[src/rtl/mic_mem_pkg.sv]
// mic_mem_pkg -- shared definitions for the MIC memory port.
//   state_t      : port FSM state (IDLE, WAIT)
//   DEF_ADDR_W   : default MAR / memory address width
//   DEF_DATA_W   : default MDR / memory data width
//   DEF_SHIFT    : default word-to-byte address shift
//   DEF_TIMEOUT  : default wait-state limit for the optional watchdog
package mic_mem_pkg;

  typedef enum logic {
    IDLE = 1'b0,
    WAIT = 1'b1
  } state_t;

  localparam int DEF_ADDR_W  = 32;
  localparam int DEF_DATA_W  = 32;
  localparam int DEF_SHIFT   = 2;
  localparam int DEF_TIMEOUT = 255;

endpackage

[src/rtl/mic_mem_watchdog.sv]
// mic_mem_watchdog -- wait-state counter for the memory port.
// Counts cycles while run is high and raises expire during the LIMIT-th
// cycle, so the owner leaves WAIT on that edge. The count clears whenever
// run is low, so every new transaction starts from zero.
// Ports:
//   clk, reset : clock, asynchronous active-high reset
//   run        : owner is waiting on memory
//   expire     : LIMIT cycles have elapsed in the current wait
module mic_mem_watchdog #(
  parameter int LIMIT = 255
) (
  input  logic clk,
  input  logic reset,
  input  logic run,
  output logic expire
);

  localparam int CW = (LIMIT < 2) ? 1 : $clog2(LIMIT);

  logic [CW-1:0] cnt_reg;

  // cnt_reg holds the number of completed wait cycles minus one edge,
  // so hitting LIMIT-1 means this is the LIMIT-th cycle of the wait.
  assign expire = run && (cnt_reg == CW'(LIMIT - 1));

  always_ff @(posedge clk or posedge reset) begin
    if (reset) begin
      cnt_reg <= '0;
    end else if (!run) begin
      cnt_reg <= '0;
    end else if (!expire) begin
      cnt_reg <= cnt_reg + 1'b1;
    end
  end

endmodule

[src/rtl/mic_mem_port.sv]
// mic_mem_port -- combined MAR/MDR unit with a main-memory request port.
// Loads MAR/MDR from the C bus, converts the word address in MAR to a byte
// address, runs one read or write at a time against memory with any number
// of wait states, and holds busy high so the microsequencer stalls.
// Optional feature macro: MIC_MEM_TIMEOUT_EN (adds the wait-state watchdog
// and the sticky err flag; without it err is constant 0).
// Ports:
//   clk, reset          : clock, asynchronous active-high reset
//   enaMar, enaMdr      : load MAR / MDR from inputC
//   inputC              : C-bus value
//   rd, wr              : start a read / write (both -> write)
//   marOut, mdrOut      : current MAR, current MDR (B bus)
//   busy                : transaction outstanding
//   mem_req, mem_we     : memory request and direction
//   mem_addr, mem_wdata : latched byte address and write data
//   mem_ack, mem_rdata  : memory completion and read data
//   err                 : sticky timeout flag
module mic_mem_port
  import mic_mem_pkg::*;
#(
  parameter int ADDR_W     = DEF_ADDR_W,
  parameter int DATA_W     = DEF_DATA_W,
  parameter int WORD_SHIFT = DEF_SHIFT,
  parameter int TIMEOUT    = DEF_TIMEOUT
) (
  input  logic              clk,
  input  logic              reset,
  input  logic              enaMar,
  input  logic              enaMdr,
  input  logic [DATA_W-1:0] inputC,
  input  logic              rd,
  input  logic              wr,
  output logic [ADDR_W-1:0] marOut,
  output logic [DATA_W-1:0] mdrOut,
  output logic              busy,
  output logic              mem_req,
  output logic              mem_we,
  output logic [ADDR_W-1:0] mem_addr,
  output logic [DATA_W-1:0] mem_wdata,
  input  logic              mem_ack,
  input  logic [DATA_W-1:0] mem_rdata,
  output logic              err
);

  state_t            state_reg;
  logic [ADDR_W-1:0] mar_reg;
  logic [DATA_W-1:0] mdr_reg;
  logic [ADDR_W-1:0] addr_reg;
  logic [DATA_W-1:0] wdata_reg;
  logic              we_reg;
  logic              err_reg;

  logic [ADDR_W-1:0] c_addr;
  logic [ADDR_W-1:0] start_addr;
  logic              start;
  logic              wd_expire;

  // C bus to address width: plain truncation or zero extension, never sign
  // extension, since MAR is an unsigned word address.
  generate
    if (ADDR_W <= DATA_W) begin : g_addr_trunc
      assign c_addr = inputC[ADDR_W-1:0];
    end else begin : g_addr_zext
      assign c_addr = {{(ADDR_W - DATA_W){1'b0}}, inputC};
    end
  endgenerate

  // A same-cycle MAR load is forwarded straight into the request.
  assign start_addr = enaMar ? c_addr : mar_reg;
  assign start      = rd | wr;

`ifdef MIC_MEM_TIMEOUT_EN
  mic_mem_watchdog #(
    .LIMIT (TIMEOUT)
  ) u_watchdog (
    .clk    (clk),
    .reset  (reset),
    .run    (state_reg == WAIT),
    .expire (wd_expire)
  );
`else
  assign wd_expire = 1'b0;
  // TIMEOUT only matters when the watchdog is built in.
  if (TIMEOUT < 1) begin : g_timeout_unused
  end
`endif

  always_ff @(posedge clk or posedge reset) begin
    if (reset) begin
      state_reg <= IDLE;
      mar_reg   <= '0;
      mdr_reg   <= '0;
      addr_reg  <= '0;
      wdata_reg <= '0;
      we_reg    <= 1'b0;
      err_reg   <= 1'b0;
    end else begin
      // MAR is free to change at any time; the in-flight address is latched.
      if (enaMar) begin
        mar_reg <= c_addr;
      end
      case (state_reg)
        IDLE: begin
          if (enaMdr) begin
            mdr_reg <= inputC;
          end
          if (start) begin
            state_reg <= WAIT;
            addr_reg  <= start_addr << WORD_SHIFT;
            we_reg    <= wr;
            if (wr) begin
              wdata_reg <= enaMdr ? inputC : mdr_reg;
            end
          end
        end
        WAIT: begin
          // During a read MDR is reserved for the returning data.
          if (enaMdr && we_reg) begin
            mdr_reg <= inputC;
          end
          if (mem_ack) begin
            if (!we_reg) begin
              mdr_reg <= mem_rdata;
            end
            state_reg <= IDLE;
          end else if (wd_expire) begin
            state_reg <= IDLE;
            err_reg   <= 1'b1;
          end
        end
        default: state_reg <= IDLE;
      endcase
    end
  end

  assign marOut    = mar_reg;
  assign mdrOut    = mdr_reg;
  assign busy      = (state_reg == WAIT);
  assign mem_req   = (state_reg == WAIT);
  assign mem_we    = we_reg;
  assign mem_addr  = addr_reg;
  assign mem_wdata = wdata_reg;
  assign err       = err_reg;

endmodule

[config.mk]
export PLATFORM = asap7
export DESIGN_NAME = mic_mem_port
export DESIGN_NICKNAME = d
export VERILOG_FILES = /design/src/rtl/mic_mem_pkg.sv /design/src/rtl/mic_mem_watchdog.sv /design/src/rtl/mic_mem_port.sv
export SDC_FILE = /design/constraint.sdc
export NUM_CORES = 1
export LEC_CHECK = 0
export BUFFER_PORTS_ARGS = -buffer_cell BUFx2_ASAP7_75t_R
export CAP_MARGIN = 25
export CORE_ASPECT_RATIO = 1.4
export CORE_MARGIN = 1.5
export CORE_UTILIZATION = 50
export CORNER = WC
export CTS_CLUSTER_SIZE = 12
export DETAILED_ROUTE_END_ITERATION = 6
export PLACE_DENSITY = 0.77
export SLEW_MARGIN = 20
export SYNTH_ARGS = -nofsm -noshare
export SYNTH_HDL_FRONTEND = slang
export SYNTH_SLANG_ARGS = --single-unit
[constraint.sdc]
# times in ps, capacitances in fF
create_clock -name clk -period 710 [get_ports clk]
set_input_delay 71 -clock clk [delete_from_list [all_inputs] [get_ports clk]]
set_output_delay 71 -clock clk [all_outputs]
set_load 3 [all_outputs]
==> summary.txt, run 1 <==
Run status
  • Status: complete, no violations

Placement
  • # port buffers: 199
  • Routability Congestion: 0.5623
  • Hpwl dp: approximately 1800 microns
  • Placed Area: 118.8 sq um
  • Placed cell count: 1114

STA
  • Final hold violations: 0
  • Post-route clock period utilization: 71.82%
  • Max-slew violations: 0
  • RSZ-0062 raised after global routing: no
  • Min Tclk post-route: between 500 and 600 ps
  • Actual slew at the worst max-slew pin: 235.6 ps
  • Setup tns final: 0 ps
  • Number of setup violations in the final report: 0
  • Slew headroom: 26.37%
  • Layout Skew: 8.963 ps
  • F_max: 1961 MHz

Floorplan
  • Core Area: 195.7 sq um
  • Die Y: a little under 20 microns
  • I/O pin cnt: 203
  • Die area: just under 300 sq um
  • Die X: 14.90 microns
  • Number of core rows: 61
  • Initial Utilization: 50.64%

Final layout
  • Post-layout util: 65.28%
  • Non-filler cells, final: ~1200
  • Ant diodes: 0
  • Fin area: ~130 sq um
  • Fin nets: about 1100
  • Share of post-route cells with drive strength above 1: 40.87%
  • Area delta synth->final: 28.90%

CTS
  • Clk buf depth: 2
  • CTS tree: built
  • CTS Hold Bufs: 32
  • Post-CTS sizing: 0
  • Worst-skew pair later-pin latency: 125 ps
  • Clock slew at reported path FFs: 20 ps
  • CTS root buf: BUFx4
  • Setup bufs post-CTS: 0
  • Clock sink count: 128
  • Clock H-tree levels: 4
  • CTS buffer count: 17

Synth
  • Post-synth top area cell: DFFASRHQNx1
  • Cell Area, Synth: 99.09 sq um
  • FF+latch count, synth: 128
  • Mapped Cells: a little over 700
  • Distinct cell type count after synthesis: 27
  • YS warnings: 1
  • Synth top area share: ~49%
  • Top post-synthesis cells by area: DFFASRHQNx1 (49%), OA21x2 (7.5%), NAND2x1 (6.8%)
  • Syn_area_per_cell: 0.1401 sq um
  • Seq/Total Area, Yosys: 48.97%

Global routing
  • Gr ovfl total: 0
  • Vias in the first global route: 7023
  • GRT Total Usage: 10.33%
  • First-pass GRT wire length: 3837 microns
  • Largest net degree at the start of global routing: 70

Critical path
  • CP Launch Type: flop
  • Worst Path Required: around 800 ps
  • CP Capture Type: flop
  • CP Data Arrival Time: 598 ps
  • Critical path fanouts, max: 37
  • Crit Path Class: reg2reg

Worst hold path
  • Min-Delay Path Class: in2reg

Flow run
  • Max Cap Viol: 0

Pwr
  • Max IR drop VDD: 2.226 mV
  • Post-layout power: 0.0008191 W
  • P per Cell Area: roughly 6400 nW/um^2
  • Leak Pwr: around 1100 nW

Drt
  • Vias: 7872
  • DRT Pass-1 Iters: 4
  • Avg WL per Cell: ~2.1 microns
  • Drt via density: around 6.6
  • Post-route ant nets: 0
  • Drt initial violations: approximately 260
  • DRC violations left: 0
  • Final WL: 2534 microns
==> worst paths after layout <==
check / from / to / slack (ps) / depth (start not counted)
setup / recovery: busy$_DFF_PP0_ / mem_wdata[18]$_DFFE_PP0P_ / 200 / 4
hold / removal: inputC[31] / marOut[31]$_DFFE_PP0P_ / 9 / 4
setup reg to reg: busy$_DFF_PP0_ / mem_wdata[18]$_DFFE_PP0P_ / 200 / 4
hold reg to reg: mem_wdata[9]$_DFFE_PP0P_ / mem_wdata[9]$_DFFE_PP0P_ / 84 / 1
max in group asynchronous: reset / mdrOut[5]$_DFF_PP0_ / 498 / 7
min in group asynchronous: reset / mem_addr[21]$_DFFE_PP0P_ / 31 / 5
==> stage by stage <==
| stage | worst slack (ps) | hold slack (ps) |
|---|---|---|
| CTS | 197.5 | 2.250 |
| global placement | 202.7 | 83.67 |
| global route | 182.6 | 0.9988 |
| finish | 200.1 | 8.652 |
| floorplan | 31.12 | 80.67 |
| detailed placement | 199.1 | 84.70 |
==> cell usage after synthesis <==
cell type and count:
AOI21x1 41, NAND2x2 2, OA211x2 44, BUFx4f 1, OA21x2 73, NOR2x1 32
AO32x1 11, OAI21x1 2, INVx1 141, AND3x1 1, OR3x1 1, AO221x1 11
OA22x2 20, INVx4 1, AO21x1 53, BUFx2 32, TIEHIx1 1, OR2x2 1
INVx6 1, AND2x2 13, INVx2 1, TIELOx1 1, BUFx3 9, BUFx6f 7
NAND2x1 77, DFFASRHQNx1 128, BUFx12f 2
==> placed cells by master, fill, tap and decap left out, types with 19 or more instances in the layout <==
master       instances
OA21x2              73
DFFASRHQNx1        128
OA22x2              20
TIEHIx1            128
BUFx2              242
OA211x2             44
BUFx10              19
NAND2x1             77
INVx1              140
NOR2x1              32
AOI21x1             41
AO21x1              53
==> area by class of cell <==
class	count	area [sq um]
clock buffers	27	4.899
repair buffers	247	19.06
tie cells	131	5.730
flip-flops and latches	128	48.52
multi-input cells	382	39.26
inverters	144	6.474
fillers	1102	67.94
clock inverters	3	0.2187
well taps	122	3.558
==> sequential cells by signal (all words and copies together), names as in the netlist <==
signal and count:
marOut 32, mdrOut 32, mem_wdata 32, mem_addr 30
busy 1, mem_we 1
==> cell families (layout without fill, tap and decap cells) <==
family,Yosys count,after routing,share of synthesized area [%]
other,2,131,0.08829
AND/OR/NAND/NOR,127,127,11.33
flip-flops,128,128,48.97
AO/OA/AOI/OAI,255,255,28.30
buffers and inverters,195,421,11.32
==> report_power, final <==
part | total (W) | internal [W] | switching [W]
combinational | 0.000345 | 0.000159 | 0.000185
clock | 0.000174 | 0.000111 | 0.0000637
sequential | 0.000300 | 0.000247 | 0.0000523
==> metal layers <==
layer / global-route usage [%] / wire length [microns] / vias to the layer above
M3: 21.48 / 1302 / 573
M5: 4.035 / 122 / 0
M4: 3.832 / 275 / 126
M6: 0 / 0 / 0
M7: 0 / 0 / -
M1: - / - / 2855
M2: 21.25 / 832 / 4318
==> critical path, cell delays in order (launching register included) <==
cell and delay [ps]:
DFFASRHQNx1 153, BUFx2 126, AND2x2 100, AND3x1 63
AO21x1 30
Note: power is estimated with default switching activity, not from simulation.
==> inputs of run 2 (changes only) <==
--- a/config.mk
+++ b/config.mk
@@ -9,11 +9,11 @@
 export CAP_MARGIN = 25
 export CORE_ASPECT_RATIO = 1.4
 export CORE_MARGIN = 1.5
-export CORE_UTILIZATION = 50
+export CORE_UTILIZATION = 49
 export CORNER = WC
 export CTS_CLUSTER_SIZE = 12
 export DETAILED_ROUTE_END_ITERATION = 6
-export PLACE_DENSITY = 0.77
+export PLACE_DENSITY = 0.78
 export SLEW_MARGIN = 20
 export SYNTH_ARGS = -nofsm -noshare
 export SYNTH_HDL_FRONTEND = slang
==> constraint.sdc (replaced) <==
# times in ps, capacitances in fF
create_clock -name clk -period 411 [get_ports clk]
set_input_delay 41.1 -clock clk [delete_from_list [all_inputs] [get_ports clk]]
set_output_delay 41.1 -clock clk [all_outputs]
set_load 3 [all_outputs]
==> run 2 against run 1 <==
  * First-iteration DRC count fell by 11%
  * Utilization is 2.7 points higher
  * Routed wire length increased by 5.1%
  * Cell area up 5.1%
  * Critical endpoint is now mem_wdata[14]$_DFFE_PP0P_
  * Hold slack improved by 2.3 ps
  * Register-to-register slack got worse by 170 ps
  * Count of clock-buffer cells in the layout is 6 lower
  * Clock power rose by 71%
  * Cell count grew 7.9%
  * Worst setup slack worse by 170 ps
  * Maximum frequency is 33% higher
==> summary.txt, run 2 (synthesis gave the netlist of run 1 again) <==
STA
  • Max-slew violations: 0 (unchanged)
  • Number of setup violations in the final report: 0 (unchanged)
  • Actual slew at the worst max-slew pin: 154.3 ps (was 235.6 ps)
  • Final WS setup: 28.07 ps (was 200.1 ps)
  • F_max: 2611 MHz (was 1961 MHz)
  • Post-route clock period utilization: 93.17% (was 71.82%)
  • Setup tns final: 0 ps (unchanged)
  • RSZ-0062 raised after global routing: no (unchanged)
  • Min Tclk post-route: 382.9 ps (was 509.9 ps)
  • Slew headroom: 51.79% (was 26.37%)
  • Layout Skew: 7.669 ps (was 8.963 ps)
  • Final hold violations: 0 (unchanged)

Placement
  • Worst slack, placed: 12.98 ps (was 199.1 ps)
  • Placed Area: 120.6 sq um (was 118.8 sq um)
  • Hpwl dp: 1882 microns (was 1849 microns)
  • Routability Congestion: 0.5788 (was 0.5623)
  • # port buffers: 199 (unchanged)

Floorplan
  • I/O pin cnt: 203 (unchanged)
  • Die X: 15.02 microns (was 14.90 microns)
  • Core Area: 197.4 sq um (was 195.7 sq um)
  • Initial Utilization: 50.18% (was 50.64%)
  • Number of core rows: 61 (unchanged)
  • Die Y: 19.83 microns (was 19.66 microns)
  • Die area: 297.7 sq um (was 292.8 sq um)

Pwr
  • Clock share of power: 20.7% (was 21.3%)
  • P per Cell Area: 10690 nW/um^2 (was 6413 nW/um^2)
  • Sw Share: 37.96% (was 36.79%)
  • Post-layout power: 0.001435 W (was 0.0008191 W)
  • Psw: 0.0005446 W (was 0.0003014 W)
  • Sequential Power Share: 35.8% (was 36.6%)
  • Max IR drop VDD: 3.864 mV (was 2.226 mV)
  • Internal: 0.0008890 W (was 0.0005166 W)
  • Leak Pwr: 1229 nW (was 1144 nW)
  • Gate power share: 43.5% (was 42.1%)

Worst hold path
  • Min-Delay Path Class: in2reg (unchanged)
  • Min-delay src: inputC[26] (was inputC[31])
  • Hold path endpoint: marOut[26]$_DFF_PP0_ (was marOut[31]$_DFFE_PP0P_)
  • Hold path depth: 4 (unchanged)

Drt
  • Vias: 8305 (was 7872)
  • Wire length on M2: 859 microns (was 832 microns)
  • M3 wire length: 1383 microns (was 1302 microns)
  • Post-route ant nets: 0 (unchanged)
  • Drt initial violations: 234 (was 262)
  • Final WL: 2662 microns (was 2534 microns)
  • Drt via density: 6.504 (was 6.649)
  • Avg WL per Cell: 2.085 microns (was 2.140 microns)
  • WL M4: 285 microns (was 275 microns)
  • DRT Pass-1 Iters: 4 (unchanged)
  • DRC violations left: 0 (unchanged)

Final layout
  • Fin area: 134.2 sq um (was 127.7 sq um)
  • Register area: 48.52 sq um (unchanged)
  • Fin nets: 1213 (was 1122)
  • Multi-input gate area: 39.26 sq um (unchanged)
  • Fillers: 1040 (was 1102)
  • Share of post-route cells with drive strength above 1: 45.63% (was 40.87%)
  • Area delta synth->final: 35.42% (was 28.90%)
  • Commonest non-fill, non-tap cells in the layout: BUFx2 (316), INVx1 (140), DFFASRHQNx1 (128), TIEHIx1 (128), NAND2x1 (77) (was BUFx2 (242), INVx1 (140), DFFASRHQNx1 (128), TIEHIx1 (128), NAND2x1 (77))
  • Most common cell after layout, fill and taps aside: BUFx2 (unchanged)
  • Ant diodes: 0 (unchanged)

Global routing
  • Gr ovfl total: 0 (unchanged)
  • Vias in the first global route: 7785 (was 7023)
  • First-pass GRT wire length: 4068 microns (was 3837 microns)
  • GRT Total Usage: 10.73% (was 10.33%)
  • Largest net degree at the start of global routing: 52 (was 70)

Critical path
  • CP Data Arrival Time: 469 ps (was 598 ps)
  • Top delay family on crit path: flip-flops (was simple AND/OR/NAND/NOR gates)
  • R2r setup slk: 28 ps (was 200 ps)
  • CP Capture Type: flop (unchanged)
  • Worst stage delay on the critical path: 112 ps (was 153 ps)
  • Reg2Reg Depth: 4 (unchanged)
  • Worst r2r src: busy$_DFF_PP0_ (unchanged)
  • CP Cell Sequence: BUFx6f -> AND2x2 -> OA211x2 -> AOI21x1 (was BUFx2 -> AND2x2 -> AND3x1 -> AO21x1)
  • Critical path fanouts, max: 22 (was 37)
  • Worst path slowest cell: DFFASRHQNx1 (unchanged)
  • Worst Path Required: 497 ps (was 798 ps)
  • Critical path buffers and inverters: 1 (unchanged)
  • Crit Path Class: reg2reg (unchanged)
  • RR Endpoint: mem_wdata[14]$_DFFE_PP0P_ (was mem_wdata[18]$_DFFE_PP0P_)
  • CP Launch Type: flop (unchanged)

CTS
  • Worst-skew pair later-pin latency: 124 ps (was 125 ps)
  • Clk buf depth: 2 (unchanged)
  • Clock H-tree levels: 4 (unchanged)
  • Clock sink count: 128 (unchanged)
  • CTS tree: built (unchanged)
  • CTS buffer count: 17 (unchanged)
  • Clock slew at reported path FFs: 23 ps (was 20 ps)
  • CTS root buf: BUFx4 (unchanged)

Run status
  • Status: complete, no violations (unchanged)

Flow run
  • Max Cap Viol: 0 (unchanged)
-- run 2: worst register-to-register path, delay by kind of cell (launching register included) --
family                 cells  stage delay (ps)
DFF                        1              112
AOI/OAI and AO/OA          2              104
and+or+nand+nor            1               77
buffers and inverters      1               53
-- run 2: how the worst max path moves through the flow --
| stage | startpoint | depth (start not counted) | slack, ps | end |
|---|---|---|---|---|
| after detailed placement | mem_we$_DFFE_PP0P_ | 6 | 13 | mdrOut[0]$_DFF_PP0_ |
| after global placement | mem_we$_DFFE_PP0P_ | 6 | 16 | mdrOut[14]$_DFF_PP0_ |
| after global routing | busy$_DFF_PP0_ | 4 | 19 | mem_wdata[12]$_DFFE_PP0P_ |
| after CTS | busy$_DFF_PP0_ | 4 | 12 | mem_wdata[10]$_DFFE_PP0P_ |
| final | busy$_DFF_PP0_ | 4 | 28 | mem_wdata[14]$_DFFE_PP0P_ |
| after floorplan | busy$_DFF_PP0_ | 5 | 51 | mdrOut[14]$_DFF_PP0_ |
-- run 2: area by class of cell --
type	count	area share, %
tie cells	131	4.270
clock buffers	21	3.075
well taps	122	2.651
inverters	144	4.835
flip-flops and latches	128	36.16
multi-input cells	382	29.26
repair buffers	338	19.04
clock inverters	11	0.7063
-- run 2: power by group through the flow --
stage | registers, W | logic [W] | clock network, W
detailed placement | 0.000520 | 0.000603 | 0
global route | 0.000520 | 0.000654 | 0.000310
floorplan | 0.000504 | 0.000446 | 0
CTS | 0.000513 | 0.000623 | 0.000300
global placement | 0.000519 | 0.000598 | 0
finish | 0.000514 | 0.000624 | 0.000298
-- run 2: layer usage --
layer | vias up | global-route usage [%] | part of all wire, %
M1 | 3039 | - | -
M2 | 4496 | 21.45 | 32
M3 | 642 | 23.39 | 52
M4 | 128 | 3.649 | 11
M5 | 0 | 3.899 | 5.0
M6 | 0 | 0 | 0
M7 | - | 0 | 0
-- run 2: metrics by stage --
step	hold slack (ps)	util, %	cells
detailed placement	85.32	61.10	1130
CTS	1.462	67.81	1274
finish	10.97	67.96	1277
global route	3.845	67.96	1277
floorplan	53.83	-	836
global placement	83.25	61.10	1130
-- run 2: what timing repair did --
item,in CTS,in global routing
setup buffers,1,1
hold buffers,111,2
setup endpoints to repair,1,1
endpoints found under the hold margin,162,2
gates resized for setup,0,0
==> inputs of run 3 (changes only) <==
--- a/config.mk
+++ b/config.mk
@@ -11,8 +11,9 @@
 export CORE_MARGIN = 1.5
 export CORE_UTILIZATION = 49
 export CORNER = WC
-export CTS_CLUSTER_SIZE = 12
+export CTS_CLUSTER_SIZE = 14
 export DETAILED_ROUTE_END_ITERATION = 6
+export MAX_ROUTING_LAYER = M5
 export PLACE_DENSITY = 0.78
 export SLEW_MARGIN = 20
 export SYNTH_ARGS = -nofsm -noshare
==> run 3 against run 2 <==
  * Cell area hardly changed
  * Worst setup slack worse by 2.3 ps
  * Die area stayed put
  * Via count is 0.16% lower
  * Largest cell class unchanged
==> summary.txt, run 3 (synthesis gave the netlist of run 1 again) <==
Run status
  • Status: complete, no violations (unchanged)

Critical path
  • Worst r2r src: busy$_DFF_PP0_ (unchanged)
  • RR Endpoint: mem_wdata[14]$_DFFE_PP0P_ (unchanged)
  • CP Data Arrival Time: 471 ps (was 469 ps)
  • Critical path fanouts, max: 22 (unchanged)
  • CP Launch Type: flop (unchanged)
  • Reg2Reg Depth: 4 (unchanged)
  • R2r setup slk: 26 ps (was 28 ps)
  • Crit Path Class: reg2reg (unchanged)
  • Worst Path Required: 497 ps (about the same)
  • CP Capture Type: flop (unchanged)
  • CP Cell Sequence: BUFx6f -> AND2x2 -> OA211x2 -> AOI21x1 (unchanged)
  • Worst stage delay on the critical path: 113 ps (was 112 ps)
  • Worst path slowest cell: DFFASRHQNx1 (unchanged)

STA
  • Actual slew at the worst max-slew pin: 162.1 ps (was 154.3 ps)
  • Setup tns final: 0 ps (unchanged)
  • Post-route clock period utilization: 93.74% (was 93.17%)
  • WHS: 3.111 ps (was 10.97 ps)
  • RSZ-0062 raised after global routing: no (unchanged)
  • Slew headroom: 49.36% (was 51.79%)
  • F_max: 2596 MHz (was 2611 MHz)
  • Min Tclk post-route: 385.3 ps (was 382.9 ps)
  • Max-slew violations: 0 (unchanged)
  • Layout Skew: 8.067 ps (was 7.669 ps)
  • Number of setup violations in the final report: 0 (unchanged)
  • Final hold violations: 0 (unchanged)

Final layout
  • Area delta synth->final: 35.46% (was 35.42%)
  • Most common cell after layout, fill and taps aside: BUFx2 (unchanged)
  • Ant diodes: 0 (unchanged)
  • Fin area: 134.2 sq um (about the same)
  • Commonest non-fill, non-tap cells in the layout: BUFx2 (322), INVx1 (140), DFFASRHQNx1 (128), TIEHIx1 (128), NAND2x1 (77) (was BUFx2 (316), INVx1 (140), DFFASRHQNx1 (128), TIEHIx1 (128), NAND2x1 (77))
  • Fin nets: 1216 (was 1213)
  • Share of post-route cells with drive strength above 1: 45.77% (was 45.63%)

Floorplan
  • Core Area: 197.4 sq um (unchanged)
  • Die area: 297.7 sq um (unchanged)
  • I/O pin cnt: 203 (unchanged)
  • Initial Utilization: 50.18% (unchanged)
  • Die Y: 19.83 microns (unchanged)
  • Number of core rows: 61 (unchanged)
  • Die X: 15.02 microns (unchanged)

Worst hold path
  • Min-delay src: mem_rdata[30] (was inputC[26])
  • Hold path endpoint: mdrOut[30]$_DFF_PP0_ (was marOut[26]$_DFF_PP0_)
  • Min-Delay Path Class: in2reg (unchanged)
  • Hold path depth: 5 (was 4)

Pwr
  • Leak Pwr: 1223 nW (was 1229 nW)
  • P per Cell Area: 10600 nW/um^2 (was 10690 nW/um^2)
  • Post-layout power: 0.001423 W (was 0.001435 W)
  • Max IR drop VDD: 3.825 mV (was 3.864 mV)

Drt
  • Post-route ant nets: 0 (unchanged)
  • Final WL: 2672 microns (was 2662 microns)
  • DRC violations left: 0 (unchanged)
  • Avg WL per Cell: 2.088 microns (was 2.085 microns)
  • DRT Pass-1 Iters: 6 (was 4)
  • Vias: 8292 (was 8305)
  • Drt initial violations: 218 (was 234)
  • Drt via density: 6.478 (was 6.504)

Flow run
  • Max Cap Viol: 0 (unchanged)

CTS
  • CTS tree: built (unchanged)
  • Clk buf depth: 2 (unchanged)
  • Post-CTS sizing: 0 (unchanged)
  • Clock sink count: 128 (unchanged)
  • CTS buffer count: 17 (unchanged)
  • Worst-skew pair later-pin latency: 125 ps (was 124 ps)
  • Clock slew at reported path FFs: 23 ps (about the same)
  • Clock H-tree levels: 4 (unchanged)
  • CTS root buf: BUFx4 (unchanged)

Global routing
  • First-pass GRT wire length: 4074 microns (was 4068 microns)
  • Vias in the first global route: 7750 (was 7785)
  • Largest net degree at the start of global routing: 52 (unchanged)
  • GRT busiest layer: M3 (unchanged)
  • GR Util M4: 3.398% (was 3.649%)
  • M3 track demand over resource: 23.26% (was 23.39%)
  • GRT Total Usage: 14.07% (was 10.73%)
  • Gr ovfl total: 0 (unchanged)
  • M2 Resource Use GR: 22.03% (was 21.45%)

Placement
  • # port buffers: 199 (unchanged)
  • Placed Area: 120.7 sq um (was 120.6 sq um)
  • Routability Congestion: 0.6309 (was 0.5788)
  • Hpwl dp: 1894 microns (was 1882 microns)
[run 3: what timing repair did]
action | 4_1_cts | 5_1_grt
endpoints found under the setup margin | 1 | 7
pin swaps | 0 | 0
gates cloned | 0 | 0
setup buffers | 2 | 2
hold buffers | 111 | 2
hold endpoints to repair | 161 | 2
[run 3: critical path, delay by kind of cell, from the launching register on]
family	cells	cell delay, ps
DFF	1	113
AOI/OAI and AO/OA	2	99
and+or+nand+nor	1	74
buffers and inverters	1	53
[run 3: metal layers]
metal	wire length, microns	vias up
M1	-	3045
M2	906	4547
M3	1369	585
M4	258	115
M5	137	0
M6	0	0
M7	0	-
[run 3: metrics by stage]
step                      setup slack, ps  cells  util [%]
after global routing                17.07   1280     67.98
final                               25.72   1280     67.98
after CTS                           11.68   1276     67.83
after floorplan                     51.25    836         -
after global placement              16.48   1131     61.13
after detailed placement            12.72   1131     61.13
[run 3: final cells by class]
cell class | instances | area, sq um
multi-input cells | 382 | 39.26
clock buffers | 18 | 3.441
clock inverters | 14 | 1.545
well taps | 122 | 3.558
flip-flops and latches | 128 | 48.52
repair buffers | 341 | 25.68
tie cells | 131 | 5.730
inverters | 144 | 6.488
fillers | 1021 | 63.22
[run 3: worst max path at each step]
stage / cells past startpoint / end / slack, ps / start
finish: 4 / mem_wdata[14]$_DFFE_PP0P_ / 26 / busy$_DFF_PP0_
global route: 4 / mem_wdata[14]$_DFFE_PP0P_ / 17 / busy$_DFF_PP0_
CTS: 4 / mem_wdata[14]$_DFFE_PP0P_ / 12 / busy$_DFF_PP0_
detailed placement: 6 / mdrOut[10]$_DFF_PP0_ / 13 / mem_we$_DFFE_PP0P_
global placement: 4 / mem_wdata[9]$_DFFE_PP0P_ / 16 / busy$_DFF_PP0_
floorplan: 5 / mdrOut[14]$_DFF_PP0_ / 51 / busy$_DFF_PP0_
[run 3: power by group]
group	total [W]	switching [W]	internal, W	leakage, nW
Clock	0.000285	0.000133	0.000151	92.9
Sequential	0.000514	0.0000875	0.000426	324
Combinational	0.000624	0.000333	0.000291	806
